--- config.mk ---
export PLATFORM = ihp-sg13g2
export DESIGN_NAME = multicycle_sequencer
export DESIGN_NICKNAME = d
export VERILOG_FILES = /design/src/rtl/multicycle_sequencer.sv
export SDC_FILE = /design/constraint.sdc
export NUM_CORES = 1
export LEC_CHECK = 0
export BUFFER_PORTS_ARGS = -buffer_cell sg13g2_buf_2
export CAP_MARGIN = 20
export CORE_MARGIN = 20
export CORE_UTILIZATION = 39
export DETAILED_ROUTE_END_ITERATION = 16
export PLACE_DENSITY_LB_ADDON = 0.15
export SETUP_SLACK_MARGIN = 0.02
export SYNTH_ARGS = -nofsm -noshare
export SYNTH_HDL_FRONTEND = slang
export SYNTH_SLANG_ARGS = --single-unit
--- constraint.sdc ---
create_clock -name clk_i -period 1.75 [get_ports clk_i]
set_input_delay 0.35 -clock clk_i [delete_from_list [all_inputs] [get_ports clk_i]]
set_output_delay 0.35 -clock clk_i [all_outputs]
set_load 0.02 [all_outputs]
--- src/rtl/multicycle_sequencer.sv ---
// Multicycle instruction sequencer: FETCH / EXEC / MEM / WB with trap entry
// for access faults, bus timeouts, illegal opcodes and external interrupts.
module multicycle_sequencer #(
    parameter int unsigned TIMEOUT_CYCLES = 16,
    parameter int unsigned TIMEOUT_W      = 8,
    parameter int unsigned RESET_DELAY    = 2
) (
    input  logic        clk_i,
    input  logic        reset_ni,
    input  logic [31:0] ir_i,
    input  logic        mem_ready_i,
    input  logic        mem_error_i,
    input  logic        irq_i,
    input  logic        irq_enable_i,
    output logic        mem_req_o,
    output logic        mem_we_o,
    output logic        mem_addr_sel_o,
    output logic        ir_we_o,
    output logic        pc_we_o,
    output logic        regfile_we_o,
    output logic        retire_o,
    output logic        trap_o,
    output logic [3:0]  trap_cause_o,
    output logic [2:0]  state_o
);

    localparam int unsigned DELAY_W = (RESET_DELAY > 1) ? $clog2(RESET_DELAY) : 1;
    localparam int unsigned TO_LAST = (TIMEOUT_CYCLES > 0) ? TIMEOUT_CYCLES - 1 : 0;
    localparam bit          TO_EN   = (TIMEOUT_CYCLES > 0);

    localparam logic [6:0] OPC_LOAD     = 7'b0000011;
    localparam logic [6:0] OPC_MISC_MEM = 7'b0001111;
    localparam logic [6:0] OPC_OP_IMM   = 7'b0010011;
    localparam logic [6:0] OPC_AUIPC    = 7'b0010111;
    localparam logic [6:0] OPC_STORE    = 7'b0100011;
    localparam logic [6:0] OPC_OP       = 7'b0110011;
    localparam logic [6:0] OPC_LUI      = 7'b0110111;
    localparam logic [6:0] OPC_BRANCH   = 7'b1100011;
    localparam logic [6:0] OPC_JALR     = 7'b1100111;
    localparam logic [6:0] OPC_JAL      = 7'b1101111;
    localparam logic [6:0] OPC_SYSTEM   = 7'b1110011;

    localparam logic [3:0] CAUSE_FETCH   = 4'd1;
    localparam logic [3:0] CAUSE_ILLEGAL = 4'd2;
    localparam logic [3:0] CAUSE_LOAD    = 4'd5;
    localparam logic [3:0] CAUSE_STORE   = 4'd7;
    localparam logic [3:0] CAUSE_IRQ     = 4'd11;

    typedef enum logic [2:0] {
        ST_RESET = 3'd0,
        ST_FETCH = 3'd1,
        ST_EXEC  = 3'd2,
        ST_MEM   = 3'd3,
        ST_WB    = 3'd4,
        ST_TRAP  = 3'd5
    } state_t;

    state_t               state_q, state_d;
    logic [DELAY_W-1:0]   delay_q;
    logic [TIMEOUT_W-1:0] tcnt_q;
    logic [3:0]           cause_q, cause_d;
    logic                 is_store_q;
    logic [6:0]           opcode;
    logic                 timed_out;
    logic                 irq_take;
    logic                 unused_ir_bits;

    assign opcode         = ir_i[6:0];
    assign unused_ir_bits = ^ir_i[31:7];
    assign irq_take       = irq_i & irq_enable_i;
    assign timed_out      = TO_EN && (tcnt_q == TIMEOUT_W'(TO_LAST)) && !mem_ready_i;
    assign state_o        = state_q;
    assign trap_cause_o   = cause_q;

    // State, counters and trap cause; timeout counter restarts on every new request
    always_ff @(posedge clk_i) begin
        if (!reset_ni) begin
            state_q    <= ST_RESET;
            delay_q    <= '0;
            tcnt_q     <= '0;
            cause_q    <= '0;
            is_store_q <= 1'b0;
        end else begin
            state_q <= state_d;
            cause_q <= cause_d;
            if (state_q == ST_RESET) begin
                delay_q <= delay_q + DELAY_W'(1);
            end
            if ((state_d == ST_FETCH || state_d == ST_MEM) && state_d != state_q) begin
                tcnt_q <= '0;
            end else if (mem_req_o && !mem_ready_i && tcnt_q != '1) begin
                tcnt_q <= tcnt_q + TIMEOUT_W'(1);
            end
            if (state_q == ST_EXEC) begin
                is_store_q <= (opcode == OPC_STORE);
            end
        end
    end

    // Next state and strobes; write enables only fire on completed requests
    always_comb begin
        state_d        = state_q;
        cause_d        = cause_q;
        mem_req_o      = 1'b0;
        mem_we_o       = 1'b0;
        mem_addr_sel_o = 1'b0;
        ir_we_o        = 1'b0;
        pc_we_o        = 1'b0;
        regfile_we_o   = 1'b0;
        retire_o       = 1'b0;
        trap_o         = 1'b0;

        case (state_q)
            ST_RESET: begin
                if (delay_q == DELAY_W'(RESET_DELAY - 1)) begin
                    state_d = ST_FETCH;
                end
            end
            ST_FETCH: begin
                mem_req_o = 1'b1;
                if (mem_ready_i) begin
                    if (mem_error_i) begin
                        state_d = ST_TRAP;
                        cause_d = CAUSE_FETCH;
                    end else begin
                        ir_we_o = 1'b1;
                        state_d = ST_EXEC;
                    end
                end else if (timed_out) begin
                    state_d = ST_TRAP;
                    cause_d = CAUSE_FETCH;
                end
            end
            ST_EXEC: begin
                case (opcode)
                    OPC_LOAD, OPC_STORE: state_d = ST_MEM;
                    OPC_LUI, OPC_AUIPC, OPC_JAL, OPC_JALR, OPC_OP, OPC_OP_IMM, OPC_SYSTEM: begin
                        pc_we_o      = 1'b1;
                        retire_o     = 1'b1;
                        regfile_we_o = 1'b1;
                    end
                    OPC_BRANCH, OPC_MISC_MEM: begin
                        pc_we_o  = 1'b1;
                        retire_o = 1'b1;
                    end
                    default: begin
                        state_d = ST_TRAP;
                        cause_d = CAUSE_ILLEGAL;
                    end
                endcase
            end
            ST_MEM: begin
                mem_req_o      = 1'b1;
                mem_addr_sel_o = 1'b1;
                mem_we_o       = is_store_q;
                if ((mem_ready_i && mem_error_i) || timed_out) begin
                    state_d = ST_TRAP;
                    cause_d = is_store_q ? CAUSE_STORE : CAUSE_LOAD;
                end else if (mem_ready_i) begin
                    if (is_store_q) begin
                        pc_we_o  = 1'b1;
                        retire_o = 1'b1;
                    end else begin
                        state_d = ST_WB;
                    end
                end
            end
            ST_WB: begin
                regfile_we_o = 1'b1;
                pc_we_o      = 1'b1;
                retire_o     = 1'b1;
            end
            ST_TRAP: begin
                trap_o  = 1'b1;
                pc_we_o = 1'b1;
                state_d = ST_FETCH;
            end
            default: state_d = ST_RESET;
        endcase

        // Instruction boundary: pending enabled interrupt preempts the next fetch
        if (retire_o) begin
            if (irq_take) begin
                state_d = ST_TRAP;
                cause_d = CAUSE_IRQ;
            end else begin
                state_d = ST_FETCH;
            end
        end
    end

endmodule
### Word-level counts from Yosys, hierarchy flattened

Cells that the tools add are included.

* add/subtract/negate cells: 2
* equal/unequal tests: 21
* muxes and demuxes: 35
* bitwise gates (word level): 2
* reductions and logical operators: 16

Operators with widths (number)
* 7-bit equality test, second input constant: 4
* 4-bit 2-to-1 mux: 7
* 3-bit 2-to-1 mux: 9
* 7-bit by 6-bit equality test with 1-bit output, second input constant: 3
* 3-bit one-hot mux with 6 select lines: 1
* 7-bit by 5-bit equality test with 1-bit output, second input constant: 2
* 1-bit 2-to-1 mux: 12
* 4-bit one-hot mux with 3 select lines: 1
* 11-bit OR reduction: 1
* 3-bit by 2-bit equality test with 1-bit output, second input constant: 3
* 9-bit OR reduction: 1
* 8-bit by 1-bit adder with 8-bit output, second input constant: 1
* 8-bit by 4-bit equality test with 1-bit output, second input constant: 1
* 8-bit inequality test, second input constant: 1
* 2-bit OR reduction: 4
* 7-bit by 2-bit equality test with 1-bit output, second input constant: 1
* 7-bit by 4-bit equality test with 1-bit output, second input constant: 1
* 7-bit OR reduction: 1
* 3-bit by 1-bit equality test with 1-bit output, second input constant: 2
* 3-bit equality test, second input constant: 2
* 1-bit one-hot mux with 3 select lines: 2
* 3-bit one-hot mux with 2 select lines: 1
* 1-bit logical AND: 5
* 3-bit zero test: 1
* other kinds (8): 9

* flip-flop bits (word level): 17
* input bits: 38
* output and inout bits: 15
* logic and storage cells: 81

### Logic depth before layout (Yosys ltp)

Gate-level depths: netlist of run 1.

* depth in word-level cells: 10
* gate-level depth with buffers: 8
* mapped depth without buffers: 6

### Worst setup path before layout of run 1

No wires, ideal clock.

* path kind: input-to-reg
* from: input mem_ready_i
* to: register tcnt_q[3]
* library setup time: 128 ps
* arrival: 1333 ps
* required time: 1622 ps
* slack: 289 ps
* stages on the path: 6
* buffers on the path: 0
* cell sequence: inv_2 > nor4_1 > a221oi_1 > nor4_2 > o21ai_1 > o21ai_1

* longest elaborated chain between the ends: 10
* elaborated cells on any way between the ends: 21
* classes of those cells: eq/ne (3); mux (9); reduce/logical (9)

RTL lines
* start: declaration: RTL line 11 `input logic mem_ready_i,`
* 1-bit zero test: RTL line 71, 91
* 1-bit logical AND: RTL line 71 `assign timed_out = TO_EN && (tcnt_q == TIMEOUT_W'(TO_LAST)) && !mem_ready_i;`
* 3-bit 2-to-1 mux or 1-bit logical OR (tied branches): RTL line 129, 156
* 3-bit 2-to-1 mux (tied with other cells): RTL line 121 `if (mem_ready_i) begin`
* 3-bit one-hot mux with 6 select lines or 1-bit one-hot mux with 3 select lines (tied branches): RTL line 113 `case (state_q)`
* 3-bit 2-to-1 mux: RTL line 182 `if (retire_o) begin`
* 3-bit by 1-bit equality test with 1-bit output or 3-bit by 2-bit equality test with 1-bit output (tied branches): RTL line 89 `if ((state_d == ST_FETCH || state_d == ST_MEM) && state_d != state_q) begin`
* 1-bit logical OR: RTL line 89
* 1-bit logical AND: RTL line 89
* 2-bit OR reduction (no line)
* end signal: assignment: RTL line 92 `tcnt_q <= tcnt_q + TIMEOUT_W'(1);`
* end: declaration: RTL line 60 `logic [TIMEOUT_W-1:0] tcnt_q;`

Several ways; a longest one is shown, not always the timed one.
A chain may end at the register's enable or synchronous reset.

### Worst setup path in the final report of run 1

* from: register state_q[0] (netlist: state_o[0])
* to: output pc_we_o

* longest elaborated chain between the ends: 3
* elaborated cells on any way between the ends: 6
* classes of those cells: eq/ne (4); mux (1); reduce/logical (1)

RTL lines
* start: declaration: RTL line 58 `state_t state_q, state_d;`
* start signal: assignment: RTL line 84 `state_q <= state_d;`
* 3-bit equality test: RTL line 113
* 2-bit OR reduction (no line)
* 1-bit one-hot mux with 3 select lines *: RTL line 113
* end: declaration: RTL line 19 `output logic pc_we_o,`

Mark *: on every way between the ends. The rest lies on a longest branch, timed or not.

==> reports/summary.txt, run 1 <==
status: complete, no violations
Clk Latency, worst-skew pair: 190 ps
grt ovf: 0
unrepaired setup endpoints after global routing: no
f_max: 626 MHz
worst reg2reg path endpoint: tcnt_q[3]
final setup fails: 0
post-synthesis cell area: 2430 um^2
CTS Buffer Depth: 2
Hold EP: delay_q
CP Class: flop to output port
clock power share: 16.9%
Internal: 0.858 mW
CTS resizes: 0
layout net count: 274
Ys Warns: 1
Synth Area per Inst: 13.5 um^2
final worst setup slack: 154 ps
Critical Path Source Type: flop
area grow syn2layout: 17.4%
period utilization: 91.2%
Metal2 Routed Length: 3030 um
fin. max-slew vios: 0
die height: 119 um
Hold Path Origin: delay_q
area of the core: 5950 um^2
largest net degree at the start of global routing: 9
Metal4 wire length: 202 um
Post-CTS Setup Inserts: 0
dpl hpwl: 4370 um
DP Worst Slack: 134 ps
# IOs: 53
die area: 14200 um^2
max-fanout violation count: 0
final wirelength: 5480 um
via/cell ratio: 6.19
sequential area share after synthesis: 34.2%
Pleak: 197 nW
post-synthesis instance total: 180
CTS sink cnt: 17
DR pass1 iterations: 4
most common cell after layout, fill and taps aside: o21ai_1
FF-to-FF Start: tcnt_q[5]
Min Hold Slack: 330 ps
fin crit period: 1600 ps
most frequent cells in the layout: 32 x o21ai_1, 27 x buf_2, 17 x nand3_1, 17 x dfrbpq_1, 17 x tiehi
DRT iter0 DRCs: 64
combinational fraction of design power: 33.8%
Hold Path Stages: 2
worst path arrival time: 1250 ps
CTS buffer count: 5
vias in the first global route: 1407
R2R cell count: 7
H-tree depth: 2
endpoint class of the critical path: output port
worst-margin pin slew: 311 ps
switching part of the total: 32.0%
global-route wire length before repair: 8570 um
Starting Density: 40.9%
Unique masters post-synth: 30
routed wire length on Metal3: 2250 um
final-report hold violation count: 0
Antenna Cells: 0
VDD IR-drop max: 3.83 mV
cell chosen for the clock root: buf_4
antenna violations before repair: 0
Port Buffers: 27
Die Wd: 119 um
setup TNS: 0 ps
CTS Hold Buffers Added: 0
Final Skew: 5.14 ps
Clk pin slew, worst setup/hold paths: 40 ps
slew margin rel.: 87.6%
gpl congestion: 0.524
GRT Resource Usage Total: 5.41%
layout cell share with drive strength beyond 1: 16.9%
ANT nets after route: 0
number of max-cap violations: 0
tapcell count: 0
WP data required: 1400 ps
Fillers: 395
# rows: 20
CTS tree: done
Crit Path Max Fanout: 6
power density over cell area: 442 nW/um^2
flop2flop setup slack: 260 ps
DR vias: 1466
drc violations: 0
Yosys reg bits: 17
worst hold-check path type: flop to flop
Psw: 0.405 mW
WL/cell: 23.1 um
sequential power share: 49.3%
-- stage by stage --
stage	utilization [%]	area (um^2)	std cells	power, mW
after floorplan	-	2550	196	0.947
after global routing	48.0	2860	237	1.34
after global placement	46.5	2770	229	1.05
after detailed placement	46.5	2770	229	1.05
after CTS	48.0	2860	237	1.27
final	48.0	2860	237	1.26
-- layout make-up --
cell class              instances  area, um^2  area share [%]
tie cells                      17         123            4.32
multi-input cells             143        1410            49.3
inverters                      13        72.6            2.54
clock buffers                   5        72.6            2.54
flip-flops and latches         17         833            29.1
clock inverters                 3        16.3           0.571
repair buffers                 39         332            11.6
-- registers in the layout (all words and copies together) (netlist names) --
register / count
trap_cause_o: 4
tcnt_q: 8
state_o: 3
delay_q: 1
is_store_q: 1
-- synthesized netlist by cell type --
library cell	count	area (um^2)
a21o_1	1	12.7
a21oi_1	12	109
a221oi_1	4	58.1
a22oi_1	1	10.8
and2_1	8	72.6
and3_1	2	25.4
and4_2	1	16.3
buf_4	3	43.5
buf_8	3	70.8
dfrbpq_1	17	833
inv_1	12	65.3
inv_2	1	7.26
nand2_1	11	79.8
nand2b_1	10	90.7
nand3_1	17	154
nand3b_1	2	25.4
nand4_1	6	65.3
nor2_1	10	72.6
nor2_2	1	10.9
nor2b_1	6	54.4
nor2b_2	2	25.4
nor3_1	3	27.2
nor3_2	1	16.3
nor4_1	2	21.8
nor4_2	2	43.5
o21ai_1	32	290
or2_1	1	9.07
or4_1	2	29.0
tiehi	1	7.26
xnor2_1	6	87.1
-- power by group through the flow --
stage	combinational (mW)	sequential, mW	clock [mW]
after floorplan	0.310	0.636	0
after global placement	0.417	0.628	0
after detailed placement	0.425	0.629	0
after CTS	0.430	0.623	0.222
after global routing	0.472	0.627	0.237
final	0.427	0.622	0.214
-- worst max-delay path: stages (launching register included) --
cell,delay [ps]
dfrbpq_1,240
buf_1,150
nor2_1,80
nand2b_1,170
nor2_1,210
nand2b_1,90
buf_2,110
-- worst max path at each step --
stage / start / endpoint / slack, ps
finish: state_o[0] / pc_we_o / 150
global route: ir_i[2] / pc_we_o / 40
CTS: ir_i[2] / pc_we_o / 140
detailed placement: ir_i[2] / tcnt_q[3] / 130
global placement: ir_i[2] / tcnt_q[6] / 190
floorplan: mem_ready_i / tcnt_q[3] / 290
-- cell families (layout without fill, tap and decap cells) --
logic type / Yosys count / in the layout / share of synthesized area [%]
simple gates: 87 / 87 / 34.5
buf+inv: 19 / 60 / 7.68
other cells: 1 / 17 / 0.298
xor+xnor: 6 / 6 / 3.58
compound gates: 50 / 50 / 19.7
flops: 17 / 17 / 34.2
-- routing by layer --
metal   GRT usage, %  vias up  part of all wire, %
Metal1             -      748                    -
Metal2          14.8      664                   55
Metal3          7.77       54                   41
Metal4             0        0                  3.7
Metal5             0        -                    0
(Power assumes the default switching activity.)
==> run 2: changes to the inputs <==
--- a/config.mk
+++ b/config.mk
@@ -5,9 +5,9 @@
 export SDC_FILE = /design/constraint.sdc
 export NUM_CORES = 1
 export LEC_CHECK = 0
-export BUFFER_PORTS_ARGS = -buffer_cell sg13g2_buf_2
+export ABC_AREA = 1
+export BUFFER_PORTS_ARGS = -buffer_cell sg13g2_buf_1
 export CAP_MARGIN = 20
-export CORE_MARGIN = 20
 export CORE_UTILIZATION = 39
 export DETAILED_ROUTE_END_ITERATION = 16
 export PLACE_DENSITY_LB_ADDON = 0.15
==> reports/summary.txt, run 2 <==
status: complete, no violations
unrepaired setup endpoints after global routing: no
WP data required: 1400 ps
WL/cell: 18.6 um
vias in the first global route: 1174
DRT iter0 DRCs: 114
count leader, synth: nor2_1
max-fanout violation count: 0
Unique masters post-synth: 23
fin. max-slew vios: 0
final-report hold violation count: 0
DP Area: 2470 um^2
Starting Density: 40.7%
ANT nets after route: 0
CP Class: flop to output port
CTS resizes: 0
number of max-cap violations: 0
most common cell after layout, fill and taps aside: buf_1
VDD IR-drop max: 5.75 mV
sequential area share after synthesis: 38.8%
CTS Buffer Depth: 2
antenna violations before repair: 0
grt ovf: 0
Critical Path Source Type: flop
CTS tree: done
dominant synthesized flop cell: dfrbpq_1
area of the core: 5270 um^2
Clk pin slew, worst setup/hold paths: 40 ps
final wirelength: 4150 um
worst-margin pin slew: 219 ps
post-synthesis instance total: 170
# rows: 19
GRT Resource Usage Total: 5.28%
Design Area, Final: 2560 um^2
area grow syn2layout: 19.4%
DR pass1 iterations: 4
gpl congestion: 0.524
via/cell ratio: 5.34
global-route wire length before repair: 7060 um
cell chosen for the clock root: buf_4
Port Buffers: 27
Die Wd: 109 um
worst path arrival time: 1200 ps
Clk Latency, worst-skew pair: 190 ps
power density over cell area: 451 nW/um^2
post-synthesis cell area: 2140 um^2
Post-CTS Setup Inserts: 0
CTS sink cnt: 17
Crit Path Max Fanout: 8
Synth Area per Inst: 12.6 um^2
fin crit period: 1550 ps
# IOs: 53
Pleak: 172 nW
die height: 109 um
tapcell count: 0
layout cell share with drive strength beyond 1: 9.87%
area leader, netlist: dfrbpq_1
f_max: 645 MHz
Antenna Cells: 0
Ys Warns: 1
dpl hpwl: 3500 um
Final Skew: 5.46 ps
drc violations: 0
slew margin rel.: 91.3%
CTS Hold Buffers Added: 0
area share of the largest cell type after synthesis: 38.8%
worst hold-check path type: flop to flop
DR vias: 1190
setup TNS: 0 ps
final setup fails: 0
most frequent cells in the layout: 29 x buf_1, 25 x inv_1, 24 x nor2_1
Largest Register: tcnt_q
Largest register FFs: 8
Yosys reg bits: 17
dominant cells by area after synthesis: dfrbpq_1 39%, nor2_1 8.1%, nand2_1 7.8%
die area: 11900 um^2
CTS buffer count: 5
layout net count: 260
endpoint class of the critical path: output port
Fillers: 349
period utilization: 88.5%
largest net degree at the start of global routing: 9
H-tree depth: 2
Commonest cells post-synth: 24 x nor2_1, 23 x nand2_1, 22 x inv_1
==> run 2: changes by cell type after synthesis, moves of 5 or more <==
cell      before  now
nor2_1        10   24
nand4_1        6    0
nand2_1       11   23
nand2b_1      10    4
inv_1         12   22
nand2_2        0    6
nand3_1       17   10
a21oi_1       12   17
and2_1         8    0
o21ai_1       32   10
==> run 2: kinds of logic after synthesis <==
family / synth area share, %
AND/OR/NAND/NOR: 36.3
AO/OA/AOI/OAI: 14.4
buffers and inverters: 6.77
flip-flops: 38.8
XOR/XNOR: 3.38
other: 0.338
==> run 2: worst max-delay path: stages, from the launching register on <==
cell and delay (ps):
dfrbpq_1 310, inv_4 50, nor2_2 80, nand2_2 80, nor2b_2 100, a21oi_2 100
nand2_1 130, buf_1 150
==> run 2: per-layer routing <==
| layer | GRT usage (%) | up-vias | wire length (um) |
|---|---|---|---|
| Metal3 | 7.34 | 24 | 1660 |
| Metal5 | 0 | - | 0 |
| Metal1 | - | 650 | - |
| Metal4 | 0 | 0 | 106 |
| Metal2 | 14.8 | 516 | 2380 |
==> run 2: cell type report <==
class / instances / area (um^2) / area share [%]
Clock buffer: 5 / 72.6 / 2.83
Clock inverter: 3 / 16.3 / 0.638
Inverter: 25 / 145 / 5.67
Multi-Input combinational cell: 127 / 1160 / 45.3
Sequential cell: 17 / 833 / 32.5
Tie cell: 17 / 123 / 4.82
Timing Repair Buffer: 29 / 210 / 8.22
==> run 2: stage by stage <==
step / util [%] / setup WS, ps / cells / power (mW) / hold WS, ps
floorplan: - / 367 / 186 / 0.852 / 293
global placement: 46.9 / 220 / 215 / 0.945 / 294
detailed placement: 46.9 / 179 / 215 / 0.953 / 297
CTS: 48.5 / 197 / 223 / 1.17 / 308
global route: 48.5 / 109 / 223 / 1.22 / 326
finish: 48.5 / 201 / 223 / 1.15 / 303
==> run 2: where the power goes <==
group          internal, mW  switching, mW
Clock                 0.110         0.0999
Combinational         0.112          0.213
Sequential            0.582         0.0377
==> run 2: path summary, 6_finish.rpt <==
path,slack [ps],cells past startpoint,start,endpoint
setup / recovery,200,7,state_o[0],retire_o
hold / removal,300,2,trap_cause_o[3],trap_cause_o[3]
setup reg to reg,280,11,state_o[0],tcnt_q[4]
hold reg to reg,300,2,trap_cause_o[3],trap_cause_o[3]
